`src/rtl/mc_defs.sv`:
```
// ----------------------------------------------------------------------------
// mc_defs -- opcode, func, ALU-control, mux-select and state encodings
// Rev 1.0
// ----------------------------------------------------------------------------
`default_nettype none

package mc_defs;

  localparam logic [5:0] c_op_rtype = 6'b000000;
  localparam logic [5:0] c_op_ori   = 6'b001101;
  localparam logic [5:0] c_op_addiu = 6'b001001;
  localparam logic [5:0] c_op_lw    = 6'b100011;
  localparam logic [5:0] c_op_sw    = 6'b101011;
  localparam logic [5:0] c_op_beq   = 6'b000100;
  localparam logic [5:0] c_op_j     = 6'b000010;

  localparam logic [5:0] c_fn_add = 6'b100000;
  localparam logic [5:0] c_fn_sub = 6'b100010;
  localparam logic [5:0] c_fn_and = 6'b100100;
  localparam logic [5:0] c_fn_or  = 6'b100101;
  localparam logic [5:0] c_fn_slt = 6'b101010;

  localparam logic [2:0] c_alu_add = 3'b000;
  localparam logic [2:0] c_alu_sub = 3'b001;
  localparam logic [2:0] c_alu_and = 3'b010;
  localparam logic [2:0] c_alu_or  = 3'b011;
  localparam logic [2:0] c_alu_slt = 3'b100;

  localparam logic [1:0] c_srcb_reg     = 2'b00;
  localparam logic [1:0] c_srcb_four    = 2'b01;
  localparam logic [1:0] c_srcb_imm     = 2'b10;
  localparam logic [1:0] c_srcb_imm_sh2 = 2'b11;

  localparam logic [1:0] c_pcsrc_alu    = 2'b00;
  localparam logic [1:0] c_pcsrc_aluout = 2'b01;
  localparam logic [1:0] c_pcsrc_jump   = 2'b10;

  localparam logic [3:0] c_s_fetch    = 4'd0;
  localparam logic [3:0] c_s_decode   = 4'd1;
  localparam logic [3:0] c_s_exec_r   = 4'd2;
  localparam logic [3:0] c_s_r_wb     = 4'd3;
  localparam logic [3:0] c_s_exec_i   = 4'd4;
  localparam logic [3:0] c_s_i_wb     = 4'd5;
  localparam logic [3:0] c_s_mem_addr = 4'd6;
  localparam logic [3:0] c_s_mem_rd   = 4'd7;
  localparam logic [3:0] c_s_mem_wb   = 4'd8;
  localparam logic [3:0] c_s_mem_wr   = 4'd9;
  localparam logic [3:0] c_s_branch   = 4'd10;
  localparam logic [3:0] c_s_jump     = 4'd11;

endpackage

`default_nettype wire

```
`src/rtl/multicycle_control_if.sv`:
```
// ----------------------------------------------------------------------------
// multicycle_control_if -- datapath status in, control strobes/selects out
// Rev 1.0
// ----------------------------------------------------------------------------
`default_nettype none

interface multicycle_control_if;

  logic [5:0] OP;
  logic [5:0] func;
  logic       Zero;
  logic       mem_ready;

  logic       PCWr;
  logic       IorD;
  logic       IRWr;
  logic       MemRd;
  logic       MemWr;
  logic       RegWr;
  logic       RegDst;
  logic       MemtoReg;
  logic       ALUSrcA;
  logic       ExtOp;
  logic [1:0] ALUSrcB;
  logic [1:0] PCSrc;
  logic [2:0] ALUctr;
  logic       instr_done;
  logic       illegal_op;

  modport master (
    output OP, func, Zero, mem_ready,
    input  PCWr, IorD, IRWr, MemRd, MemWr, RegWr, RegDst, MemtoReg,
           ALUSrcA, ExtOp, ALUSrcB, PCSrc, ALUctr, instr_done, illegal_op
  );

  modport slave (
    input  OP, func, Zero, mem_ready,
    output PCWr, IorD, IRWr, MemRd, MemWr, RegWr, RegDst, MemtoReg,
           ALUSrcA, ExtOp, ALUSrcB, PCSrc, ALUctr, instr_done, illegal_op
  );

endinterface

`default_nettype wire

```
`src/rtl/mc_alu_decode.sv`:
```
// ----------------------------------------------------------------------------
// mc_alu_decode -- R-type func field to ALU control, flags undefined funcs
// Rev 1.0
// ----------------------------------------------------------------------------
`default_nettype none

module mc_alu_decode
  import mc_defs::*;
(
  input  logic [5:0] i_func,
  output logic [2:0] o_alu_ctr,
  output logic       o_func_ok
);

  always_comb begin
    o_alu_ctr = c_alu_add;
    o_func_ok = 1'b1;
    case (i_func)
      c_fn_add: o_alu_ctr = c_alu_add;
      c_fn_sub: o_alu_ctr = c_alu_sub;
      c_fn_and: o_alu_ctr = c_alu_and;
      c_fn_or:  o_alu_ctr = c_alu_or;
      c_fn_slt: o_alu_ctr = c_alu_slt;
      default:  o_func_ok = 1'b0;
    endcase
  end

endmodule

`default_nettype wire

```
`src/rtl/multicycle_control.sv`:
```
// ----------------------------------------------------------------------------
// multicycle_control -- multicycle MIPS-subset control FSM
// Rev 1.0
// ----------------------------------------------------------------------------
`default_nettype none

module multicycle_control
  import mc_defs::*;
(
  input  logic                       clk,
  input  logic                       rst_n,
  multicycle_control_if.slave        bus
);

  logic [3:0] r_state;
  logic [3:0] w_next;
  logic       r_instr_done;

  logic       w_pcwr, w_iord, w_irwr, w_memrd, w_memwr, w_regwr;
  logic       w_regdst, w_memtoreg, w_alusrca, w_extop, w_ill;
  logic [1:0] w_alusrcb, w_pcsrc;
  logic [2:0] w_aluctr;
  logic [2:0] w_func_alu;
  logic       w_func_ok;

  mc_alu_decode u_alu_decode (
    .i_func    (bus.func),
    .o_alu_ctr (w_func_alu),
    .o_func_ok (w_func_ok)
  );

  always_comb begin
    w_next     = r_state;
    w_pcwr     = 1'b0;
    w_iord     = 1'b0;
    w_irwr     = 1'b0;
    w_memrd    = 1'b0;
    w_memwr    = 1'b0;
    w_regwr    = 1'b0;
    w_regdst   = 1'b0;
    w_memtoreg = 1'b0;
    w_alusrca  = 1'b0;
    w_extop    = 1'b0;
    w_ill      = 1'b0;
    w_alusrcb  = c_srcb_reg;
    w_pcsrc    = c_pcsrc_alu;
    w_aluctr   = c_alu_add;
    case (r_state)
      c_s_fetch: begin
        w_memrd   = 1'b1;
        w_alusrcb = c_srcb_four;
        if (bus.mem_ready) begin
          w_irwr = 1'b1;
          w_pcwr = 1'b1;
          w_next = c_s_decode;
        end
      end
      c_s_decode: begin
        w_alusrcb = c_srcb_imm_sh2;
        w_extop   = 1'b1;
        case (bus.OP)
          c_op_rtype:           w_next = c_s_exec_r;
          c_op_ori, c_op_addiu: w_next = c_s_exec_i;
          c_op_lw, c_op_sw:     w_next = c_s_mem_addr;
          c_op_beq:             w_next = c_s_branch;
          c_op_j:               w_next = c_s_jump;
          default: begin
            w_ill  = 1'b1;
            w_next = c_s_fetch;
          end
        endcase
      end
      // An undefined func is dropped here so R_WB never writes the register file
      c_s_exec_r: begin
        w_alusrca = 1'b1;
        w_aluctr  = w_func_alu;
        if (w_func_ok) begin
          w_next = c_s_r_wb;
        end else begin
          w_ill  = 1'b1;
          w_next = c_s_fetch;
        end
      end
      c_s_r_wb: begin
        w_regwr  = 1'b1;
        w_regdst = 1'b1;
        w_next   = c_s_fetch;
      end
      c_s_exec_i: begin
        w_alusrca = 1'b1;
        w_alusrcb = c_srcb_imm;
        if (bus.OP == c_op_ori) begin
          w_aluctr = c_alu_or;
        end else begin
          w_extop = 1'b1;
        end
        w_next = c_s_i_wb;
      end
      c_s_i_wb: begin
        w_regwr = 1'b1;
        w_next  = c_s_fetch;
      end
      c_s_mem_addr: begin
        w_alusrca = 1'b1;
        w_alusrcb = c_srcb_imm;
        w_extop   = 1'b1;
        w_next    = (bus.OP == c_op_lw) ? c_s_mem_rd : c_s_mem_wr;
      end
      c_s_mem_rd: begin
        w_memrd = 1'b1;
        w_iord  = 1'b1;
        if (bus.mem_ready) w_next = c_s_mem_wb;
      end
      c_s_mem_wb: begin
        w_regwr    = 1'b1;
        w_memtoreg = 1'b1;
        w_next     = c_s_fetch;
      end
      c_s_mem_wr: begin
        w_memwr = 1'b1;
        w_iord  = 1'b1;
        if (bus.mem_ready) w_next = c_s_fetch;
      end
      c_s_branch: begin
        w_alusrca = 1'b1;
        w_aluctr  = c_alu_sub;
        w_pcsrc   = c_pcsrc_aluout;
        w_pcwr    = bus.Zero;
        w_next    = c_s_fetch;
      end
      c_s_jump: begin
        w_pcsrc = c_pcsrc_jump;
        w_pcwr  = 1'b1;
        w_next  = c_s_fetch;
      end
      default: w_next = c_s_fetch;
    endcase
  end

  always_ff @(posedge clk or negedge rst_n) begin
    if (!rst_n) begin
      r_state      <= c_s_fetch;
      r_instr_done <= 1'b0;
    end else begin
      r_state      <= w_next;
      r_instr_done <= (r_state != c_s_fetch) && (w_next == c_s_fetch) && !w_ill;
    end
  end

  // Strobes are gated by rst_n so they fall the instant reset asserts
  assign bus.PCWr       = w_pcwr  & rst_n;
  assign bus.IRWr       = w_irwr  & rst_n;
  assign bus.MemRd      = w_memrd & rst_n;
  assign bus.MemWr      = w_memwr & rst_n;
  assign bus.RegWr      = w_regwr & rst_n;
  assign bus.IorD       = w_iord;
  assign bus.RegDst     = w_regdst;
  assign bus.MemtoReg   = w_memtoreg;
  assign bus.ALUSrcA    = w_alusrca;
  assign bus.ExtOp      = w_extop;
  assign bus.ALUSrcB    = w_alusrcb;
  assign bus.PCSrc      = w_pcsrc;
  assign bus.ALUctr     = w_aluctr;
  assign bus.instr_done = r_instr_done;
  assign bus.illegal_op = w_ill & rst_n;

endmodule

`default_nettype wire

```
`src/flat_wrapper.sv`:
```
// flat-port wrapper written by rule: the top's interface ports become plain ports
module multicycle_control_flat import mc_defs::*;
  (clk, rst_n, bus_OP, bus_func, bus_Zero, bus_mem_ready, bus_PCWr, bus_IorD, bus_IRWr, bus_MemRd, bus_MemWr, bus_RegWr, bus_RegDst, bus_MemtoReg, bus_ALUSrcA, bus_ExtOp, bus_ALUSrcB, bus_PCSrc, bus_ALUctr, bus_instr_done, bus_illegal_op);
  multicycle_control_if bus_i ();
  input  logic clk;
  input  logic rst_n;
  input wire logic [$bits(bus_i.OP)-1:0] bus_OP;
  input wire logic [$bits(bus_i.func)-1:0] bus_func;
  input wire logic [$bits(bus_i.Zero)-1:0] bus_Zero;
  input wire logic [$bits(bus_i.mem_ready)-1:0] bus_mem_ready;
  output wire logic [$bits(bus_i.PCWr)-1:0] bus_PCWr;
  output wire logic [$bits(bus_i.IorD)-1:0] bus_IorD;
  output wire logic [$bits(bus_i.IRWr)-1:0] bus_IRWr;
  output wire logic [$bits(bus_i.MemRd)-1:0] bus_MemRd;
  output wire logic [$bits(bus_i.MemWr)-1:0] bus_MemWr;
  output wire logic [$bits(bus_i.RegWr)-1:0] bus_RegWr;
  output wire logic [$bits(bus_i.RegDst)-1:0] bus_RegDst;
  output wire logic [$bits(bus_i.MemtoReg)-1:0] bus_MemtoReg;
  output wire logic [$bits(bus_i.ALUSrcA)-1:0] bus_ALUSrcA;
  output wire logic [$bits(bus_i.ExtOp)-1:0] bus_ExtOp;
  output wire logic [$bits(bus_i.ALUSrcB)-1:0] bus_ALUSrcB;
  output wire logic [$bits(bus_i.PCSrc)-1:0] bus_PCSrc;
  output wire logic [$bits(bus_i.ALUctr)-1:0] bus_ALUctr;
  output wire logic [$bits(bus_i.instr_done)-1:0] bus_instr_done;
  output wire logic [$bits(bus_i.illegal_op)-1:0] bus_illegal_op;
  assign bus_i.OP = bus_OP;
  assign bus_i.func = bus_func;
  assign bus_i.Zero = bus_Zero;
  assign bus_i.mem_ready = bus_mem_ready;
  assign bus_PCWr = bus_i.PCWr;
  assign bus_IorD = bus_i.IorD;
  assign bus_IRWr = bus_i.IRWr;
  assign bus_MemRd = bus_i.MemRd;
  assign bus_MemWr = bus_i.MemWr;
  assign bus_RegWr = bus_i.RegWr;
  assign bus_RegDst = bus_i.RegDst;
  assign bus_MemtoReg = bus_i.MemtoReg;
  assign bus_ALUSrcA = bus_i.ALUSrcA;
  assign bus_ExtOp = bus_i.ExtOp;
  assign bus_ALUSrcB = bus_i.ALUSrcB;
  assign bus_PCSrc = bus_i.PCSrc;
  assign bus_ALUctr = bus_i.ALUctr;
  assign bus_instr_done = bus_i.instr_done;
  assign bus_illegal_op = bus_i.illegal_op;
  multicycle_control u_core (.clk(clk), .rst_n(rst_n), .bus(bus_i));
endmodule
```
`config.mk`:
```
export PLATFORM = asap7
export DESIGN_NAME = multicycle_control_flat
export DESIGN_NICKNAME = d
export VERILOG_FILES = /design/src/rtl/mc_defs.sv /design/src/rtl/multicycle_control_if.sv /design/src/rtl/mc_alu_decode.sv /design/src/rtl/multicycle_control.sv /design/src/flat_wrapper.sv
export SDC_FILE = /design/constraint.sdc
export NUM_CORES = 1
export LEC_CHECK = 0
export ABC_AREA = 0
export BUFFER_PORTS_ARGS = -buffer_cell BUFx4_ASAP7_75t_R
export CAP_MARGIN = 15
export CORE_UTILIZATION = 23
export CORNER = TC
export CTS_CLUSTER_DIAMETER = 40
export DETAILED_ROUTE_END_ITERATION = 12
export PLACE_DENSITY = 0.46
export SYNTH_ARGS = -nofsm -noshare
export SYNTH_HDL_FRONTEND = slang
export SYNTH_SLANG_ARGS = --single-unit
```
`constraint.sdc`:
```
# times in ps, capacitances in fF
create_clock -name clk -period 325 [get_ports clk]
set_input_delay 16.25 -clock clk [delete_from_list [all_inputs] [get_ports clk]]
set_output_delay 16.25 -clock clk [all_outputs]
set_load 10 [all_outputs]
```
* Yosys cells after proc, flatten, opt, wreduce, memory -nomap -nowiden
Index checks and enable logic that the tools add are counted.
** Word-level totals
- Register bits after elaboration :: 5
- Bits of input ports :: 16
- Output and inout bits :: 19
- Word-level logic and storage cells :: 75
** Cells by class
- Equal/unequal tests :: 22
- Mux-type cells :: 28
- Bitwise operators :: 6
- Reductions and logical operators :: 17
** Operator list (count)
- $eq 6x6->1 const B :: 7
- $pmux 4 s7 :: 1
- $pmux 4 s5 :: 1
- $eq 4x3->1 const B :: 4
- $eq 4x4->1 const B :: 4
- $mux 4 :: 4
- $mux 1 :: 13
- $eq 6x4->1 const B :: 2
- $pmux 3 s4 :: 1
- $reduce_or 2->1 :: 6
- $pmux 3 s3 :: 1
- $eq 4x2->1 const B :: 2
- $logic_not 4->1 :: 2
- $reduce_or 7->1 :: 1
- $and 1x1->1 :: 6
- $eq 6x2->1 const B :: 1
- $eq 6x3->1 const B :: 1
- $logic_not 6->1 :: 1
- $pmux 2 s3 :: 1
- $reduce_or 5->1 :: 1
- $eq 4x1->1 const B :: 1
- $mux 2 :: 2
- $pmux 1 s2 :: 2
- $pmux 2 s2 :: 1
- 6 further kinds :: 7

* Longest topological paths before layout
Gate-level depths: netlist (run 1).
- Depth in word-level cells :: 8
- Gate-level depth with buffers :: 6

* By module
From an unflattened synthesis (run 1), not the netlist that was laid out.
** Second synthesis, totals
- Cell total of the unflattened synthesis :: 122
- Area total of the unflattened synthesis :: 13.093 um^2
** Modules (own cells, without submodules)
- multicycle_control :: instances 1, cells each 109, area an instance 11.708 um^2, seq. area each 1.895 um^2
- mc_alu_decode :: instances 1, cells each 13, area an instance 1.385 um^2, seq. area each 0.000 um^2

* Worst setup path after synthesis (run 1)
No wires, ideal clock.
- Path kind :: reg-to-output
- Start point :: register u_core.r_state[1]
- End point :: output bus_illegal_op
- Arrival :: 231.2 ps
- Data required time :: 308.8 ps
- Slack :: 77.6 ps
- Cell stages (with the launch flop) :: 6
- Cells stage by stage :: DFFASRHQNx1 > INVx1 > OR3x1 > OR4x1 > OA21x2 > NOR2x1
** On the way
- Cells in the longest elaborated chain, start to end :: 3
** RTL lines
- start: declaration :: line multicycle_control.sv:15 : logic [3:0] r_state;
- start signal: assignment :: line multicycle_control.sv:142 : r_state <= c_s_fetch;
- start signal: assignment :: line multicycle_control.sv:145 : r_state <= w_next;
- $eq 4x2->1 or $eq 4x1->1 (tied branches) :: line multicycle_control.sv:48 : case (r_state)
- $pmux 1 s2 * :: line multicycle_control.sv:48
- $and 1x1->1 * :: line multicycle_control.sv:165 : assign bus.illegal_op = w_ill & rst_n;
- end: declaration :: line flat_wrapper.sv:25 : output wire logic [$bits(bus_i.illegal_op)-1:0] bus_illegal_op;
Mark *: on every way between the ends. The rest lies on a longest branch, timed or not.

* Worst setup path in the final report (run 1)
- Start point :: register u_core.r_state[2]
- End point :: output bus_illegal_op
Same word-level chain as after synthesis.

==> results_dict.tcl, run 1 <==
set metrics [dict create \
    die_y_um 9.292 \
    worstMarginPinSlew_ps 92.76 \
    clockRootBuffer "BUFx2" \
    max-cap-violations 0 \
    finalHoldViolCount 0 \
    cts_tree "done" \
    setup_violations 0 \
    max-slew-margin-rel_pct 71.01 \
    gp_congestion 0.5064 \
    grt_pass1_wl_um 551 \
    status "finished clean" \
    slew_violations 0 \
    period_minus_slack_ps 305.0 \
    cts_setup_buffers 0 \
    ir_drop_uv 1459 \
    clock.fmax_mhz 3278 \
    grt_pass1_vias 1201 \
    die_area_um2 86.34 \
    crit_fanout 11 \
    pwr-share-seq_pct 14.6 \
    leakage_nw 16.00 \
    criticalPathCategory "reg2out" \
    m3_length_um 179 \
    grtUsageTotal_pct 4.881 \
    core_area_um2 50.80 \
    max-clock-path-buffers 2 \
    cp-end-kind "output pin" \
    power.density_mw_per_mm2 6332 \
    holdWs_ps 17.47 \
    switchingPower_mw 0.05411 \
    rsz0062_at_grt "no" \
    synthDistinctLibCells 30 \
    ctsResizeCount 0 \
    dr_wl_m4_um 26 \
    finalCritPeriodShare_pct 93.86 \
    io_buffers 34 \
    antenna_cells 0 \
    avgSynthCellArea_um2 0.1037 \
    wl_m2_um 131 \
    finalNetCount 175 \
    clock_sinks 5 \
    post-dp-hpwl_um 276.4 \
    pwr-share-clk_pct 18.9 \
    vias_per_cell 6.100 \
    grt_max_degree 22 \
    initial_utilization_pct 24.08 \
    rows 26 \
    dr.first_iter.drc_count 15 \
    reg2reg_depth 5 \
    drtAntennaViolNets 0 \
    syn_inst 118 \
    cp-endpoint "bus_illegal_op" \
    power_mw 0.1108 \
    insertion_delay_ps 36 \
    setup-tns-final_ps 0 \
    grt_overflow 0 \
    routed_wl_um 348 \
    cp.required_ps 309 \
    clk_pin_slew_ps 14 \
    yosysWarnings 1 \
    fin_skew_ps 1.481 \
    crit_start "u_core.r_state[2]" \
    cts_made_buffers 3 \
    r2r_slack_ps 55 \
    syn_to_final_growth_pct 43.02 \
    firstDrtPassIters 2 \
    p_int_mw 0.05666 \
    p_sw_share_pct 48.84 \
    startpoint_type "flip-flop" \
    io_pins 35 \
    htree_num_levels 1 \
    drive_gt1_share_pct 40.51 \
    post_synth_instance_area_um2 12.23 \
    die-width_um 9.292 \
    rr_startpoint "u_core.r_state[2]" \
    ys_ff_latch 5 \
    r2r-end "u_core.bus.instr_done" \
    wl_per_cell_um 1.657 \
    min_path_type "in2async" \
    drc 0 \
    arrival_ps 289 \
    ys_seq_area_share_pct 15.49 \
    via_count 1281 \
    p_comb_share_pct 66.5 \
]
==> metal layers <==
metal  vias up  part of all wire [%]  global-route usage (%)
M1         499                     -                       -
M2         682                    38                   10.61
M3          78                    51                   9.989
M4          22                   7.5                   2.063
M5           0                   2.9                  0.8811
M6           0                     0                       0
M7           -                     0                       0
==> per-stage QoR <==
| stage | cell area (um^2) | std cells | setup WS [ps] | util, % |
|---|---|---|---|---|
| 6_report | 17.50 | 210 | 19.96 | 34.44 |
| 5_1_grt | 17.50 | 210 | 13.05 | 34.44 |
| 4_1_cts | 17.50 | 210 | 20.09 | 34.44 |
| 3_5_place_dp | 17.06 | 204 | 55.91 | 33.58 |
| 3_3_place_gp | 17.06 | 204 | 58.93 | 33.58 |
| 2_1_floorplan | 12.41 | 122 | 77.56 | - |
==> worst max-delay path: stages (launching register included) <==
cell         delay, ps
DFFASRHQNx1         95
NAND2x1             21
OR3x1               34
OR4x1               34
OA21x2              22
NOR2x1              10
BUFx4               34
==> sequential cells by signal, summed over array words and instances, names as in the netlist <==
signal	count
u_core.bus.instr_done	1
u_core.r_state	4
==> power by group through the flow <==
stage	clock, mW	sequential, mW	combinational (mW)
global placement	0	0.0164	0.0737
CTS	0.0208	0.0162	0.0741
global route	0.0218	0.0163	0.0764
floorplan	0	0.0159	0.0556
finish	0.0209	0.0162	0.0737
detailed placement	0	0.0164	0.0735
==> cells by family (layout without fill, tap and decap cells) <==
group                     Yosys count  after routing  share of synthesized area [%]
and+or+nand+nor                    58             58                          47.56
xor gates and xnor gates            1              1                          1.311
buffers and inverters              28             64                          12.87
DFF                                 5              5                          15.49
other                               1              5                         0.3576
AOI/OAI and AO/OA                  25             25                          22.41
==> final cells by class <==
class | count | area, um^2
Clock buffer | 4 | 0.2916
Inverter | 20 | 0.8894
Timing Repair Buffer | 40 | 3.966
Multi-Input combinational cell | 84 | 8.719
Tap cell | 52 | 1.516
Tie cell | 5 | 0.2187
Fill cell | 281 | 33.30
Sequential cell | 5 | 1.895
==> cells in the mapped netlist, drive strengths merged <==
cell | number | area, um^2
XNOR2 | 1 | 0.1604
OAI21 | 3 | 0.3499
TIEHI | 1 | 0.04374
NAND2 | 3 | 0.2624
NAND3 | 1 | 0.1604
AND4 | 12 | 1.239
NOR2 | 8 | 0.6998
AND5 | 1 | 0.2916
OR4 | 3 | 0.3062
AO22 | 1 | 0.1312
OR2 | 1 | 0.08748
AND2 | 8 | 0.6998
AO221 | 1 | 0.1458
BUF | 8 | 0.6853
INV | 20 | 0.8894
AOI22 | 1 | 0.1458
AO21 | 6 | 0.5249
NOR3 | 2 | 0.3208
AND3 | 13 | 1.137
OA21 | 5 | 0.5103
AOI21 | 2 | 0.2333
OR3 | 3 | 0.2624
DFFASRHQN | 5 | 1.895
AO32 | 4 | 0.4666
OA211 | 2 | 0.2333
OR5 | 3 | 0.3499
==> repair_timing <==
item	in CTS	in global routing
hold endpoints to repair	5	0
setup endpoints to repair	0	0
hold buffers	2	0
==> layout by cell type (no fill, tap or decap), drive strengths merged, types with 3 or more instances in the layout <==
cell type and n:
OR5 3, TIEHI 5, DFFASRHQN 5, OA21 5, OR3 3, NAND2 3
INV 20, AND4 12, NOR2 8, AND3 13, AO32 4, OR4 3
BUF 44, AO21 6, AND2 8, OAI21 3
==> worst min-delay path by stage <==
stage | start | cells after the start | endpoint | slack, ps
after global routing | rst_n | 3 | u_core.r_state[1] | 19
final | rst_n | 3 | u_core.r_state[2] | 17
after CTS | rst_n | 3 | u_core.r_state[2] | 18
after floorplan | rst_n | 0 | u_core.bus.instr_done | -5
after global placement | rst_n | 1 | u_core.r_state[1] | 19
after detailed placement | rst_n | 1 | u_core.r_state[1] | 20
Note: power is estimated with default switching activity, not from simulation.
==> run 2: changes to the inputs <==
CAP_MARGIN = 25   (was 15)
PLACE_DENSITY = 0.45   (was 0.46)
SYNTH_HIERARCHICAL = 1   (was unset)
SYNTH_MINIMUM_KEEP_SIZE = 0   (was unset)
==> run 2 against run 1 <==
Worst hold slack got worse by 0.33 ps. Die area increased by 5.5%. Total power fell by 5.5%. Sequential power hardly changed. Non-clock buffer count increased by 4. Combinational power decreased by 6.5%. Via count fell by 4.6%. Final cell count increased by 4.3%.
==> results_dict.tcl, run 2 <==
set metrics [dict create \
    drc 0 \
    io_pins 35 \
    synthDistinctLibCells 36 \
    wl_per_cell_um 1.521 \
    power_mw 0.1047 \
    status "finished clean" \
    async_flop_share_pct 100.0 \
    period_minus_slack_ps 306.3 \
    finalHoldViolCount 0 \
    final_common_cell "BUFx4" \
    yosysTopAreaCell "DFFASRHQNx1" \
    finalNetCount 182 \
    firstDrtPassIters 2 \
    antenna_cells 0 \
    syn_inst 122 \
    p_comb_share_pct 65.8 \
    dr_wl_m4_um 33 \
    slew_violations 0 \
    syn_to_final_growth_pct 42.31 \
    ir_drop_uv 812.3 \
    grt_max_degree 18 \
    ys_ff_latch 5 \
    grtUsageTotal_pct 4.607 \
    post-synth-top-count-cell "AND3x1" \
    max-cap-violations 0 \
    die_y_um 9.544 \
    dr.first_iter.drc_count 44 \
    cp.required_ps 309 \
    grt_pass1_vias 1251 \
    yosysWarnings 34 \
    cts_tree "done" \
    power.density_mw_per_mm2 5621 \
    rows 27 \
    drtAntennaViolNets 0 \
    startpoint_type "flip-flop" \
    criticalPathCategory "reg2out" \
    io_buffers 34 \
    multi_input_area_um2 9.156 \
    core_area_um2 54.72 \
    worstMarginPinSlew_ps 96.25 \
    avgSynthCellArea_um2 0.1073 \
    ys_seq_area_share_pct 14.48 \
    leakage_nw 18.31 \
    grt_pass1_wl_um 536 \
    arrival_ps 290 \
    htree_num_levels 1 \
    cts_made_buffers 3 \
    cp-end-kind "output pin" \
    insertion_delay_ps 36 \
    post_synth_instance_area_um2 13.09 \
    via_count 1222 \
    num-fill-cells 290 \
    switchingPower_mw 0.04978 \
    pwr-share-seq_pct 15.4 \
    rsz0062_at_grt "no" \
    m3_length_um 162 \
    final_cell_mix "34 x BUFx4, 17 x AND3x1, 16 x INVx1" \
    synth_ff_type "DFFASRHQNx1" \
    crit_fanout 8 \
    synthTopCellsByCount "17 x AND3x1, 16 x INVx1, 10 x OA211x2" \
    die-width_um 9.544 \
    clk_pin_slew_ps 12 \
    die_area_um2 91.09 \
    max-clock-path-buffers 2 \
    finalCritPeriodShare_pct 94.24 \
    top_register "u_core/r_state" \
    post-dp-hpwl_um 279 \
    p_sw_share_pct 47.53 \
    initial_utilization_pct 23.93 \
    largest_register_ff_count 4 \
    clock.fmax_mhz 3265 \
    min_path_type "in2async" \
    max-slew-margin-rel_pct 69.92 \
    grt_overflow 0 \
    pwr-share-clk_pct 18.8 \
    register_area_um2 1.895 \
    wl_m2_um 125 \
    clockRootBuffer "BUFx2" \
    fin_skew_ps 1.592 \
    p_int_mw 0.05494 \
    routed_wl_um 333 \
    vias_per_cell 5.580 \
    synthTopCellsByArea "DFFASRHQNx1 14%, AND3x1 11%, OA211x2 8.9%, INVx1 5.3%, NOR2x1 4.7%" \
    yosys.area.top_type_share_pct 14.48 \
    clock_sinks 5 \
    drive_gt1_share_pct 49.09 \
    setup-tns-final_ps 0 \
    gp_congestion 0.4795 \
    holdWs_ps 17.14 \
    setup_violations 0 \
]
[run 2: cell count changes after synthesis, sizes merged, moves of 2 or more]
cell	change
OA21	-3
NAND2	+2
OR4	-2
OAI21	-3
OR5	-2
OA211	+8
AND3	+6
AO32	-3
AND4	-8
OR3	+4
[run 2: per-layer routing]
metal  up-vias  track usage (%)  part of all wire (%)
M6           0                0                     0
M4          16            2.159                   9.9
M2         642            9.191                    38
M5           0            1.727                   3.3
M3          56            9.315                    49
M1         508                -                     -
M7           -                0                     0
[run 2: worst paths after layout]
path	start	end	slack, ps	cells after the start
worst max-delay path	u_core/r_state[3]	bus_illegal_op	19	5
worst min register to register	u_core/r_state[0]	u_core/bus.instr_done	77	2
max in group asynchronous	rst_n	u_core/r_state[0]	291	3
worst max register to register	u_core/r_state[2]	u_core/bus.instr_done	44	6
worst min-delay path	rst_n	u_core/r_state[1]	17	3
min in group clk	bus_mem_ready	u_core/r_state[0]	27	3
[run 2: power groups by stage]
stage          sequential [mW]  combinational (mW)  clock (mW)
4_1_cts                 0.0165              0.0686      0.0198
3_5_place_dp            0.0167              0.0681           0
3_3_place_gp            0.0168              0.0682           0
5_1_grt                 0.0162              0.0715      0.0207
6_report                0.0161              0.0689      0.0197
2_1_floorplan           0.0153              0.0531           0
[run 2: cell families (layout without fill, tap and decap cells)]
kind of cell           count (synthesis)  in the layout  synth area share [%]
AND/OR/NAND/NOR                       56             56                 41.76
buffers and inverters                 30             69                 15.26
AO/OA/AOI/OAI                         28             28                 25.72
flip-flops                             5              5                 14.48
XOR/XNOR                               2              2                 2.450
other                                  1              5                0.3341
[run 2: timing repair]
action,CTS,global route
setup endpoints to repair,0,1
gates resized for setup,0,0
hold endpoints to repair,5,0
setup buffers,0,2
hold buffers,2,0
[run 2: stage by stage]
stage / utilization, % / std cells / worst slack, ps / cell area, um^2
2_1_floorplan: - / 126 / 58.65 / 13.27
3_3_place_gp: 32.83 / 211 / 41.04 / 17.96
3_5_place_dp: 32.83 / 211 / 42.75 / 17.96
4_1_cts: 33.63 / 217 / 9.651 / 18.40
5_1_grt: 34.05 / 219 / 6.946 / 18.63
6_report: 34.05 / 219 / 18.73 / 18.63
[run 2: final cells by class]
class | count | share of cell area [%]
Multi-Input combinational cell | 86 | 49.14
Timing Repair Buffer | 44 | 24.10
Sequential cell | 5 | 10.17
Tap cell | 54 | 8.451
Inverter | 21 | 5.399
Clock buffer | 4 | 1.565
Tie cell | 5 | 1.174
[run 2: worst max-delay path: stages (launching register included)]
cell and delay, ps:
DFFASRHQNx1 83, INVx1 45, OR3x1 42, OR3x1 34
AOI21x1 13, BUFx4 35
